[src/rtl/mux_n1_seq_pkg.sv]
// Shared types and width helpers for the sequential N:1 multiplexer.
package mux_n1_seq_pkg;

    typedef enum logic [1:0] {
        S_IDLE,
        S_SWITCH,
        S_HOLD,
        S_SCAN
    } state_e;

    // The dwell limit is at most 255, so an 8-bit counter always suffices.
    localparam int DWELL_W = 8;

    function automatic int clog2(input int n);
        int r;
        r = 0;
        for (int i = 0; i < 31; i++) begin
            if ((1 << i) < n) r = i + 1;
        end
        return r;
    endfunction

    function automatic int sel_width(input int n_ch);
        return (clog2(n_ch) > 1) ? clog2(n_ch) : 1;
    endfunction

endpackage

[src/rtl/mux_n1_seq_dwell_cnt.sv]
// Dwell timer: counts enabled cycles and pulses o_EXPIRE on the last one.
module dwell_cnt
    import mux_n1_seq_pkg::*;
#(
    parameter int DWELL = 4
) (
    input  logic i_CLK,
    input  logic i_RST,
    input  logic i_LOAD,
    input  logic i_EN,
    output logic o_EXPIRE
);

    logic [DWELL_W-1:0] cnt_q;

    assign o_EXPIRE = i_EN && (cnt_q == DWELL_W'(DWELL - 1));

    always_ff @(posedge i_CLK or posedge i_RST) begin
        if (i_RST) begin
            cnt_q <= '0;
        end else if (i_LOAD || o_EXPIRE) begin
            cnt_q <= '0;
        end else if (i_EN) begin
            cnt_q <= cnt_q + DWELL_W'(1);
        end
    end

endmodule

[src/rtl/mux_n1_seq.sv]
// Sequential N:1 channel multiplexer with manual select and round-robin scan.
// Output data is registered; every channel change inserts one blanking cycle.
module mux_n1_seq
    import mux_n1_seq_pkg::*;
#(
    parameter int  N_CH  = 4,
    parameter int  WIDTH = 1,
    parameter int  DWELL = 4,
    localparam int SELW  = sel_width(N_CH)
) (
    input  logic                  i_CLK,
    input  logic                  i_RST,
    input  logic [N_CH*WIDTH-1:0] i_DATA,
    input  logic [SELW-1:0]       i_SEL,
    input  logic                  i_SEL_VALID,
    output logic                  o_SEL_READY,
    input  logic                  i_SCAN_EN,
    output logic [WIDTH-1:0]      o_OUT,
    output logic                  o_OUT_VALID,
    output logic [SELW-1:0]       o_CUR_SEL,
    output logic                  o_ERR
);

    state_e           state_q;
    logic [SELW-1:0]  cur_sel_q;
    logic [SELW-1:0]  next_sel;
    logic [WIDTH-1:0] out_q;
    logic [WIDTH-1:0] chan_data;
    logic             valid_q;
    logic             ready_q;
    logic             err_q;
    logic             sel_fire;
    logic             sel_in_range;
    logic             dwell_expire;

    // Scan enable vetoes ready combinationally so a same-cycle select never transfers.
    assign o_SEL_READY  = ready_q & ~i_SCAN_EN;
    assign sel_fire     = i_SEL_VALID & o_SEL_READY;
    assign sel_in_range = int'(i_SEL) < N_CH;
    assign next_sel     = (int'(cur_sel_q) == N_CH - 1) ? '0 : cur_sel_q + SELW'(1);
    assign chan_data    = i_DATA[cur_sel_q*WIDTH +: WIDTH];

    assign o_OUT       = out_q;
    assign o_OUT_VALID = valid_q;
    assign o_CUR_SEL   = cur_sel_q;
    assign o_ERR       = err_q;

    dwell_cnt #(
        .DWELL (DWELL)
    ) u_dwell (
        .i_CLK    (i_CLK),
        .i_RST    (i_RST),
        .i_LOAD   (state_q == S_SWITCH),
        .i_EN     (state_q == S_SCAN),
        .o_EXPIRE (dwell_expire)
    );

    // NOTE: non-blocking assignments so every register here samples pre-edge values.
    always_ff @(posedge i_CLK or posedge i_RST) begin
        if (i_RST) begin
            state_q   <= S_IDLE;
            cur_sel_q <= '0;
            out_q     <= '0;
            valid_q   <= 1'b0;
            ready_q   <= 1'b0;
            err_q     <= 1'b0;
        end else begin
            err_q <= sel_fire & ~sel_in_range;
            case (state_q)
                S_IDLE, S_HOLD: begin
                    if (i_SCAN_EN) begin
                        state_q   <= S_SWITCH;
                        cur_sel_q <= '0;
                        valid_q   <= 1'b0;
                        ready_q   <= 1'b0;
                    end else if (sel_fire && sel_in_range) begin
                        state_q   <= S_SWITCH;
                        cur_sel_q <= i_SEL;
                        valid_q   <= 1'b0;
                        ready_q   <= 1'b0;
                    end else begin
                        ready_q <= 1'b1;
                        if (state_q == S_HOLD) out_q <= chan_data;
                    end
                end
                S_SWITCH: begin
                    state_q <= i_SCAN_EN ? S_SCAN : S_HOLD;
                    out_q   <= chan_data;
                    valid_q <= 1'b1;
                    ready_q <= ~i_SCAN_EN;
                end
                S_SCAN: begin
                    if (!i_SCAN_EN) begin
                        state_q <= S_HOLD;
                        ready_q <= 1'b1;
                        out_q   <= chan_data;
                    end else if (dwell_expire) begin
                        state_q   <= S_SWITCH;
                        cur_sel_q <= next_sel;
                        valid_q   <= 1'b0;
                    end else begin
                        out_q <= chan_data;
                    end
                end
                default: begin
                    state_q <= S_IDLE;
                    valid_q <= 1'b0;
                    ready_q <= 1'b0;
                end
            endcase
        end
    end

endmodule
[config.mk]
export PLATFORM = asap7
export DESIGN_NAME = mux_n1_seq
export DESIGN_NICKNAME = d
export VERILOG_FILES = /design/src/rtl/mux_n1_seq_pkg.sv /design/src/rtl/mux_n1_seq_dwell_cnt.sv /design/src/rtl/mux_n1_seq.sv
export SDC_FILE = /design/constraint.sdc
export NUM_CORES = 1
export LEC_CHECK = 0
export BUFFER_PORTS_ARGS = -buffer_cell BUFx2_ASAP7_75t_R
export CELL_PAD_IN_SITES_DETAIL_PLACEMENT = 1
export CELL_PAD_IN_SITES_GLOBAL_PLACEMENT = 1
export CORE_MARGIN = 0.5
export CORE_UTILIZATION = 48
export CORNER = TC
export DETAILED_ROUTE_END_ITERATION = 16
export GPL_TIMING_DRIVEN = 0
export PLACE_DENSITY_LB_ADDON = 0.2
export SYNTH_ARGS = -nofsm -noshare
export SYNTH_HDL_FRONTEND = slang
export SYNTH_SLANG_ARGS = --single-unit
[constraint.sdc]
# times in ps, capacitances in fF
create_clock -name i_CLK -period 630 [get_ports i_CLK]
set_input_delay 0 -clock i_CLK [delete_from_list [all_inputs] [get_ports i_CLK]]
set_output_delay 0 -clock i_CLK [all_outputs]
set_load 1 [all_outputs]
==> results.py, run 1 <==
metrics = {
    "status": {
        "status": "complete, no violations",
    },
    "layout": {
        "final_nets": 156,
        "areaGrowthSynthToFinish_pct": 23.7,
        "n_fill_cell": 252,
        "antenna_cells": 0,
        "final_util": 0.610,
        "drive_above_1_share": 0.310,
        "fin_cells": 185,
    },
    "synthesis": {
        "post-synth-top-count-cell": "INVx1",
        "synthFlopType": "DFFASRHQNx1",
        "yosys_warnings": 1,
        "yosysUniqueCellTypes": 30,
        "synth_comb_area_leader": "compound AO/OA/AOI/OAI gates",
        "synthXorXnorAreaFrac": 0,
        "synthArstFlopShare": 1.00,
        "avgSynthCellArea_sq_um": 0.132,
        "synthAdderAreaFrac": 0,
        "synth_seq_cells": 15,
        "synth_compound_area_frac": 0.287,
        "synthCells": 110,
        "syn_area_sq_um": 14.5,
        "ys_seq_area_frac": 0.391,
        "synth_area_leaders": "DFFASRHQNx1 (39%), AO21x1 (6.6%), INVx1 (6.0%)",
        "synthSimpleGateAreaFrac": 0.206,
        "yosysTopAreaCell": "DFFASRHQNx1",
        "synth_top_area_share": 0.391,
        "yosys-top-cells-count": "INVx1 (20), DFFASRHQNx1 (15), AO21x1 (11)",
    },
    "route": {
        "wl_um": 291,
        "drt_iter0_drc": 16,
        "ant_nets": 0,
        "vias_per_cell": 5.94,
        "vias": 1099,
        "drc_errors": 0,
        "wire_per_inst_um": 1.57,
        "first_pass_iters": 2,
    },
    "timing": {
        "fmax_ghz": 4.01,
        "rsz0062_at_grt": "false",
        "worstMarginPinSlew_ps": 130,
        "finalSetupTns_ps": 0,
        "fin_crit_sh": 0.395,
        "holdWs_ps": 7.53,
        "finalSetupViolCount": 0,
        "hold_viol": 0,
        "slew_headroom": 0.595,
        "drv_slew": 0,
        "fin_skew_ps": 3.42,
        "period_needed_ps": 249,
    },
    "clock_network": {
        "clkLatencyLatePin_ps": 44,
        "cts-resized-gates": 0,
        "h-tree-depth": 1,
        "cts.path.max_buffers": 2,
        "clock_sinks": 15,
        "cts_post_setup_buffers_inserted": 0,
        "cts_root_buffer": "BUFx2",
        "clkTransAtPathRegs_ps": 29,
        "tritoncts": "done",
        "cts_buffers": 3,
    },
    "worst_hold_path": {
        "hp-class": "in -> reg",
    },
    "grt": {
        "grt_pass1_wl_um": 483,
        "globalRoutem3Util": 0.201,
        "grt-busiest-layer": "M3",
        "grt_util_m4": 0.0171,
        "grt_pass1_vias": 1099,
        "m2_usage": 0.201,
        "grt_start_max_net_pins": 16,
        "grt_overflow": 0,
        "grt.total_usage": 0.0916,
    },
    "setup_path": {
        "required_ps": 658,
        "crit_chain": "OR5x2 -> OR2x2 -> OR3x1 -> AOI22x1",
        "crit_slowest_cell": "DFFASRHQNx1",
        "crit_type": "reg -> reg",
        "critPathCaptureType": "flip-flop",
        "cp.arrival_ps": 278,
        "startpoint_type": "flip-flop",
        "critPathMaxFanout": 6,
        "slowest_delay_ps": 86,
    },
    "placed_design": {
        "dpl.hpwl_um": 213,
        "gp_congestion": 0.485,
        "placed_cells": 177,
        "port_buffers": 13,
    },
    "floorplan": {
        "ios": 16,
        "die_w_um": 6.50,
        "die_h_um": 6.50,
        "num_rows": 20,
        "core_area_sq_um": 29.5,
        "initial_utilization": 0.494,
        "dieArea_sq_um": 42.3,
    },
    "flow_run": {
        "maxCapViolCount": 0,
    },
    "power": {
        "worst_ir_drop_vdd_v": 0.00257,
        "total_power_w": 0.000111,
        "powerDensity_nw_per_um2": 6190,
        "power_leakage_nw": 11.8,
    },
}
-- layout by cell type (no fill, tap or decap), drive strengths merged, types with 2 or more instances in the layout --
| cell | n |
|---|---|
| BUF | 28 |
| INV | 20 |
| DFFASRHQN | 15 |
| TIEHI | 15 |
| AO21 | 12 |
| NOR2 | 7 |
| NAND2 | 7 |
| OA21 | 5 |
| OR3 | 5 |
| OAI22 | 4 |
| OA211 | 3 |
| AND3 | 3 |
| OR4 | 3 |
| AND5 | 2 |
| OR2 | 2 |
| AO211 | 2 |
| AND4 | 2 |
| AOI21 | 2 |
| AO32 | 2 |
-- power breakdown --
group / total (W) / internal, W / switching (W)
Sequential: 0.0000395 / 0.0000316 / 0.00000788
Clock: 0.0000210 / 0.0000115 / 0.00000950
Combinational: 0.0000507 / 0.0000248 / 0.0000259
-- worst max-delay path: cells and delay by family, from the launching register on --
family,cells,cell delay (ps)
simple gates,3,132
flops,1,86
compound gates,1,15
-- logic make-up (layout without fill, tap and decap cells) --
| group | Yosys count | after routing |
|---|---|---|
| other | 2 | 16 |
| AO/OA/AOI/OAI | 34 | 34 |
| flip-flops | 15 | 15 |
| AND/OR/NAND/NOR | 32 | 32 |
| buffers and inverters | 27 | 48 |
-- path summary, 6_finish.rpt --
check	from	endpoint	slack (ps)	cells past startpoint
worst max-delay path	u_dwell.cnt_q[1]$_DFFE_PP0P_	u_dwell.cnt_q[7]$_DFFE_PP0P_	381	4
worst min-delay path	i_SEL[0]	o_CUR_SEL[0]$_DFFE_PP0P_	8	5
worst max register to register	u_dwell.cnt_q[1]$_DFFE_PP0P_	u_dwell.cnt_q[7]$_DFFE_PP0P_	381	4
worst min register to register	u_dwell.cnt_q[7]$_DFFE_PP0P_	u_dwell.cnt_q[7]$_DFFE_PP0P_	61	1
max in group asynchronous	i_RST	u_dwell.cnt_q[0]$_DFFE_PP0P_	586	4
min in group asynchronous	i_RST	u_dwell.cnt_q[6]$_DFFE_PP0P_	16	4
-- final cells by class --
cell class | count | area [sq um] | area share
Tie cell | 16 | 0.700 | 0.0389
Tap cell | 40 | 1.17 | 0.0649
Multi-Input combinational cell | 66 | 7.16 | 0.398
Buffer | 7 | 0.729 | 0.0406
Timing Repair Buffer | 17 | 1.24 | 0.0689
Inverter | 20 | 0.875 | 0.0487
Clock buffer | 4 | 0.423 | 0.0235
Sequential cell | 15 | 5.69 | 0.316
-- registers in the layout, summed over array words and instances, names as in the netlist --
signal         flops
state_q            2
o_OUT_VALID        1
o_CUR_SEL          2
u_dwell.cnt_q      8
o_OUT              1
ready_q            1
-- metrics by stage --
step	worst slack, ps	area [sq um]
after CTS	380	18.0
after floorplan	386	15.1
after global placement	382	17.3
after global routing	374	18.0
final	381	18.0
after detailed placement	378	17.3
-- metal layers --
layer	part of all wire	vias up	wire, um
M7	0	-	0
M6	0	0	0
M5	0.021	0	6
M4	0.065	14	19
M3	0.54	58	156
M2	0.37	595	108
M1	-	432	-
-- what timing repair did --
action,in CTS,in global routing
hold endpoints to repair,18,0
hold buffers,4,0
setup endpoints to repair,0,0
Power figures use the tool's default switching activity.
==> run 2: changes to the inputs <==
CORE_ASPECT_RATIO = 2   (was not set)
CORE_UTILIZATION = 40   (was 48)
clock period = 210 ps   (was 630 ps; I/O delays follow)
==> run 2 against run 1 <==
The flow now finishes with violations (setup timing). Critical path depth stayed put. Flip-flop and latch count unchanged. Combinational power rose to 3.7 times the previous value. Wire length is 11% higher. Worst hold slack improved by 0.92 ps. Non-clock buffer count up 14. Clock-buffer cell count is the same. Cell area up 15%. Clock skew is 1.6 ps higher. Fmax is 6.0% higher. Highest routed layer unchanged.
==> results.py, run 2 (synthesized netlist as in run 1, its figures left out) <==
metrics = {
    "power": {
        "power_frac_clock": 0.171,
        "worst_ir_drop_vdd_v": 0.00588,
        "internal_power_w": 0.000225,
        "p_comb_frac": 0.511,
        "switching_share": 0.384,
        "pwr-share-seq": 0.318,
        "power_leakage_nw": 14.8,
        "p_switching_w": 0.000140,
        "powerDensity_nw_per_um2": 17700,
    },
    "setup_path": {
        "critPathMaxFanout": 4,
        "slowest_delay_ps": 71,
        "cp.arrival_ps": 259,
        "crit_slowest_cell": "DFFASRHQNx1",
        "startpoint_type": "flip-flop",
        "crit_family": "simple AND/OR/NAND/NOR gates",
        "required_ps": 234,
        "r2r_cells": 4,
        "crit_cells": 4,
        "crit_buf_inv": 0,
        "crit_end": "u_dwell.cnt_q[7]$_DFFE_PP0P_",
        "crit_type": "reg -> reg",
        "reg2reg_to": "u_dwell.cnt_q[7]$_DFFE_PP0P_",
        "critPathCaptureType": "flip-flop",
        "critPathLaunch": "u_dwell.cnt_q[3]$_DFFE_PP0P_",
        "r2r_slack_ps": -25,
        "worstReg2RegStart": "u_dwell.cnt_q[3]$_DFFE_PP0P_",
        "crit_chain": "OR5x2 -> OR2x2 -> OR3x1 -> AOI22x1",
    },
    "clock_network": {
        "tritoncts": "done",
        "clock_sinks": 15,
        "h-tree-depth": 1,
        "cts_buffers": 3,
        "cts_root_buffer": "BUFx2",
        "clkLatencyLatePin_ps": 44,
        "clkTransAtPathRegs_ps": 30,
        "cts.path.max_buffers": 2,
    },
    "floorplan": {
        "initial_utilization": 0.412,
        "die_h_um": 9.52,
        "die_w_um": 5.26,
        "ios": 16,
        "dieArea_sq_um": 50.1,
        "core_area_sq_um": 35.3,
        "num_rows": 31,
    },
    "route": {
        "drc_errors": 0,
        "wire_per_inst_um": 1.46,
        "drt_iter0_drc": 4,
        "vias": 1150,
        "wl_um": 323,
        "first_pass_iters": 2,
        "ant_nets": 0,
        "vias_per_cell": 5.20,
    },
    "layout": {
        "fin_cells": 221,
        "antenna_cells": 0,
        "areaGrowthSynthToFinish_pct": 42.1,
        "final_nets": 170,
        "regMostFlops": "u_dwell.cnt_q",
        "layout_commonest_cell": "BUFx2",
        "multiInputGateArea_sq_um": 7.89,
        "final-seq-area_sq_um": 5.69,
        "drive_above_1_share": 0.409,
        "mostFrequentLayoutCells": "BUFx2 (22), INVx1 (20), DFFASRHQNx1 (15), TIEHIx1 (15), BUFx3 (15)",
        "n_fill_cell": 284,
        "largest_reg_flops": 8,
    },
    "status": {
        "status": "finished with violations",
        "violations": "setup timing",
    },
    "timing": {
        "worstMarginPinSlew_ps": 133,
        "setup_ws_ps": -25.1,
        "period_needed_ps": 235,
        "fin_crit_sh": 1.12,
        "slew_headroom": 0.585,
        "fin_skew_ps": 5.01,
        "rsz0062_at_grt": "true",
        "hold_viol": 0,
        "finalSetupViolCount": 9,
        "drv_slew": 0,
        "finalSetupTns_ps": -124,
        "fmax_ghz": 4.25,
    },
    "flow_run": {
        "maxCapViolCount": 0,
    },
    "grt": {
        "grt_pass1_wl_um": 539,
        "grt_pass1_vias": 1198,
        "grt_overflow": 0,
        "grt_start_max_net_pins": 16,
        "grt.total_usage": 0.0876,
    },
    "worst_hold_path": {
        "hp-class": "in -> reg",
        "hold_depth": 4,
    },
    "placed_design": {
        "place_ws_ps": -41.2,
        "gp_congestion": 0.523,
        "dpl.hpwl_um": 232,
        "port_buffers": 13,
        "placed_cells": 199,
    },
}
run 2: cell count changes in the layout (fill, tap and decap cells not counted), moves of 2 or more:
cell / before / now
BUFx3: 2 / 15
NOR2x1: 7 / 4
NOR2x2: 0 / 3
AND5x1: 2 / 0
AND5x2: 0 / 2
BUFx6f: 2 / 4
run 2: layout make-up:
| class | count | share of cell area |
|---|---|---|
| timing repair buffer | 34 | 0.138 |
| tie | 16 | 0.0339 |
| clock buffer | 4 | 0.0205 |
| buffer | 4 | 0.0212 |
| multi-input combinational | 66 | 0.382 |
| sequential | 15 | 0.275 |
| inverter | 20 | 0.0423 |
| tap | 62 | 0.0875 |
run 2: power by group through the flow:
| stage | clock, W | sequential, W | combinational (W) |
|---|---|---|---|
| detailed placement | 0 | 0.000121 | 0.000152 |
| global placement | 0 | 0.000120 | 0.000151 |
| global route | 0.0000649 | 0.000118 | 0.000197 |
| finish | 0.0000627 | 0.000116 | 0.000187 |
| floorplan | 0 | 0.000118 | 0.000125 |
| CTS | 0.0000634 | 0.000115 | 0.000196 |
run 2: worst register-to-register path, stage by stage, from the launching register on:
cell	delay (ps)
DFFASRHQNx1	71
OR5x2	66
OR2x2	31
OR3x1	32
AOI22x1	15
run 2: timing repair:
item                                   in CTS  in global routing
pin swaps                                   9                 11
setup endpoints to repair                   9                 11
resized for setup                           6                  6
endpoints found under the hold margin      18                  0
hold buffers                                4                  0
setup buffers                              13                  4
gates cloned                                0                  0
run 2: through the flow:
stage	utilization	instance area, sq um	hold WS [ps]	power, W
floorplan	-	15.2	9.49	0.000243
global placement	0.509	17.9	33.0	0.000272
detailed placement	0.509	17.9	34.8	0.000273
CTS	0.578	20.4	7.46	0.000375
global route	0.586	20.7	9.28	0.000380
finish	0.586	20.7	8.46	0.000366
run 2: worst min path at each step:
stage | end | slack (ps) | from
6_report | state_q[1]$_DFFE_PP0P_ | 8 | i_SEL_VALID
3_3_place_gp | u_dwell.cnt_q[2]$_DFFE_PP0P_ | 33 | i_RST
5_1_grt | state_q[1]$_DFFE_PP0P_ | 9 | i_SEL_VALID
2_1_floorplan | o_CUR_SEL[0]$_DFFE_PP0P_ | 9 | i_RST
4_1_cts | state_q[1]$_DFFE_PP0P_ | 7 | i_SEL_VALID
3_5_place_dp | u_dwell.cnt_q[2]$_DFFE_PP0P_ | 35 | i_RST
run 2: routing by layer:
metal / GRT usage / vias up / wire length [um]
M7: 0 / - / 0
M6: 0 / 0 / 0
M5: 0.0282 / 0 / 8
M4: 0.0180 / 9 / 12
M3: 0.218 / 41 / 196
M2: 0.152 / 640 / 105
M1: - / 460 / -
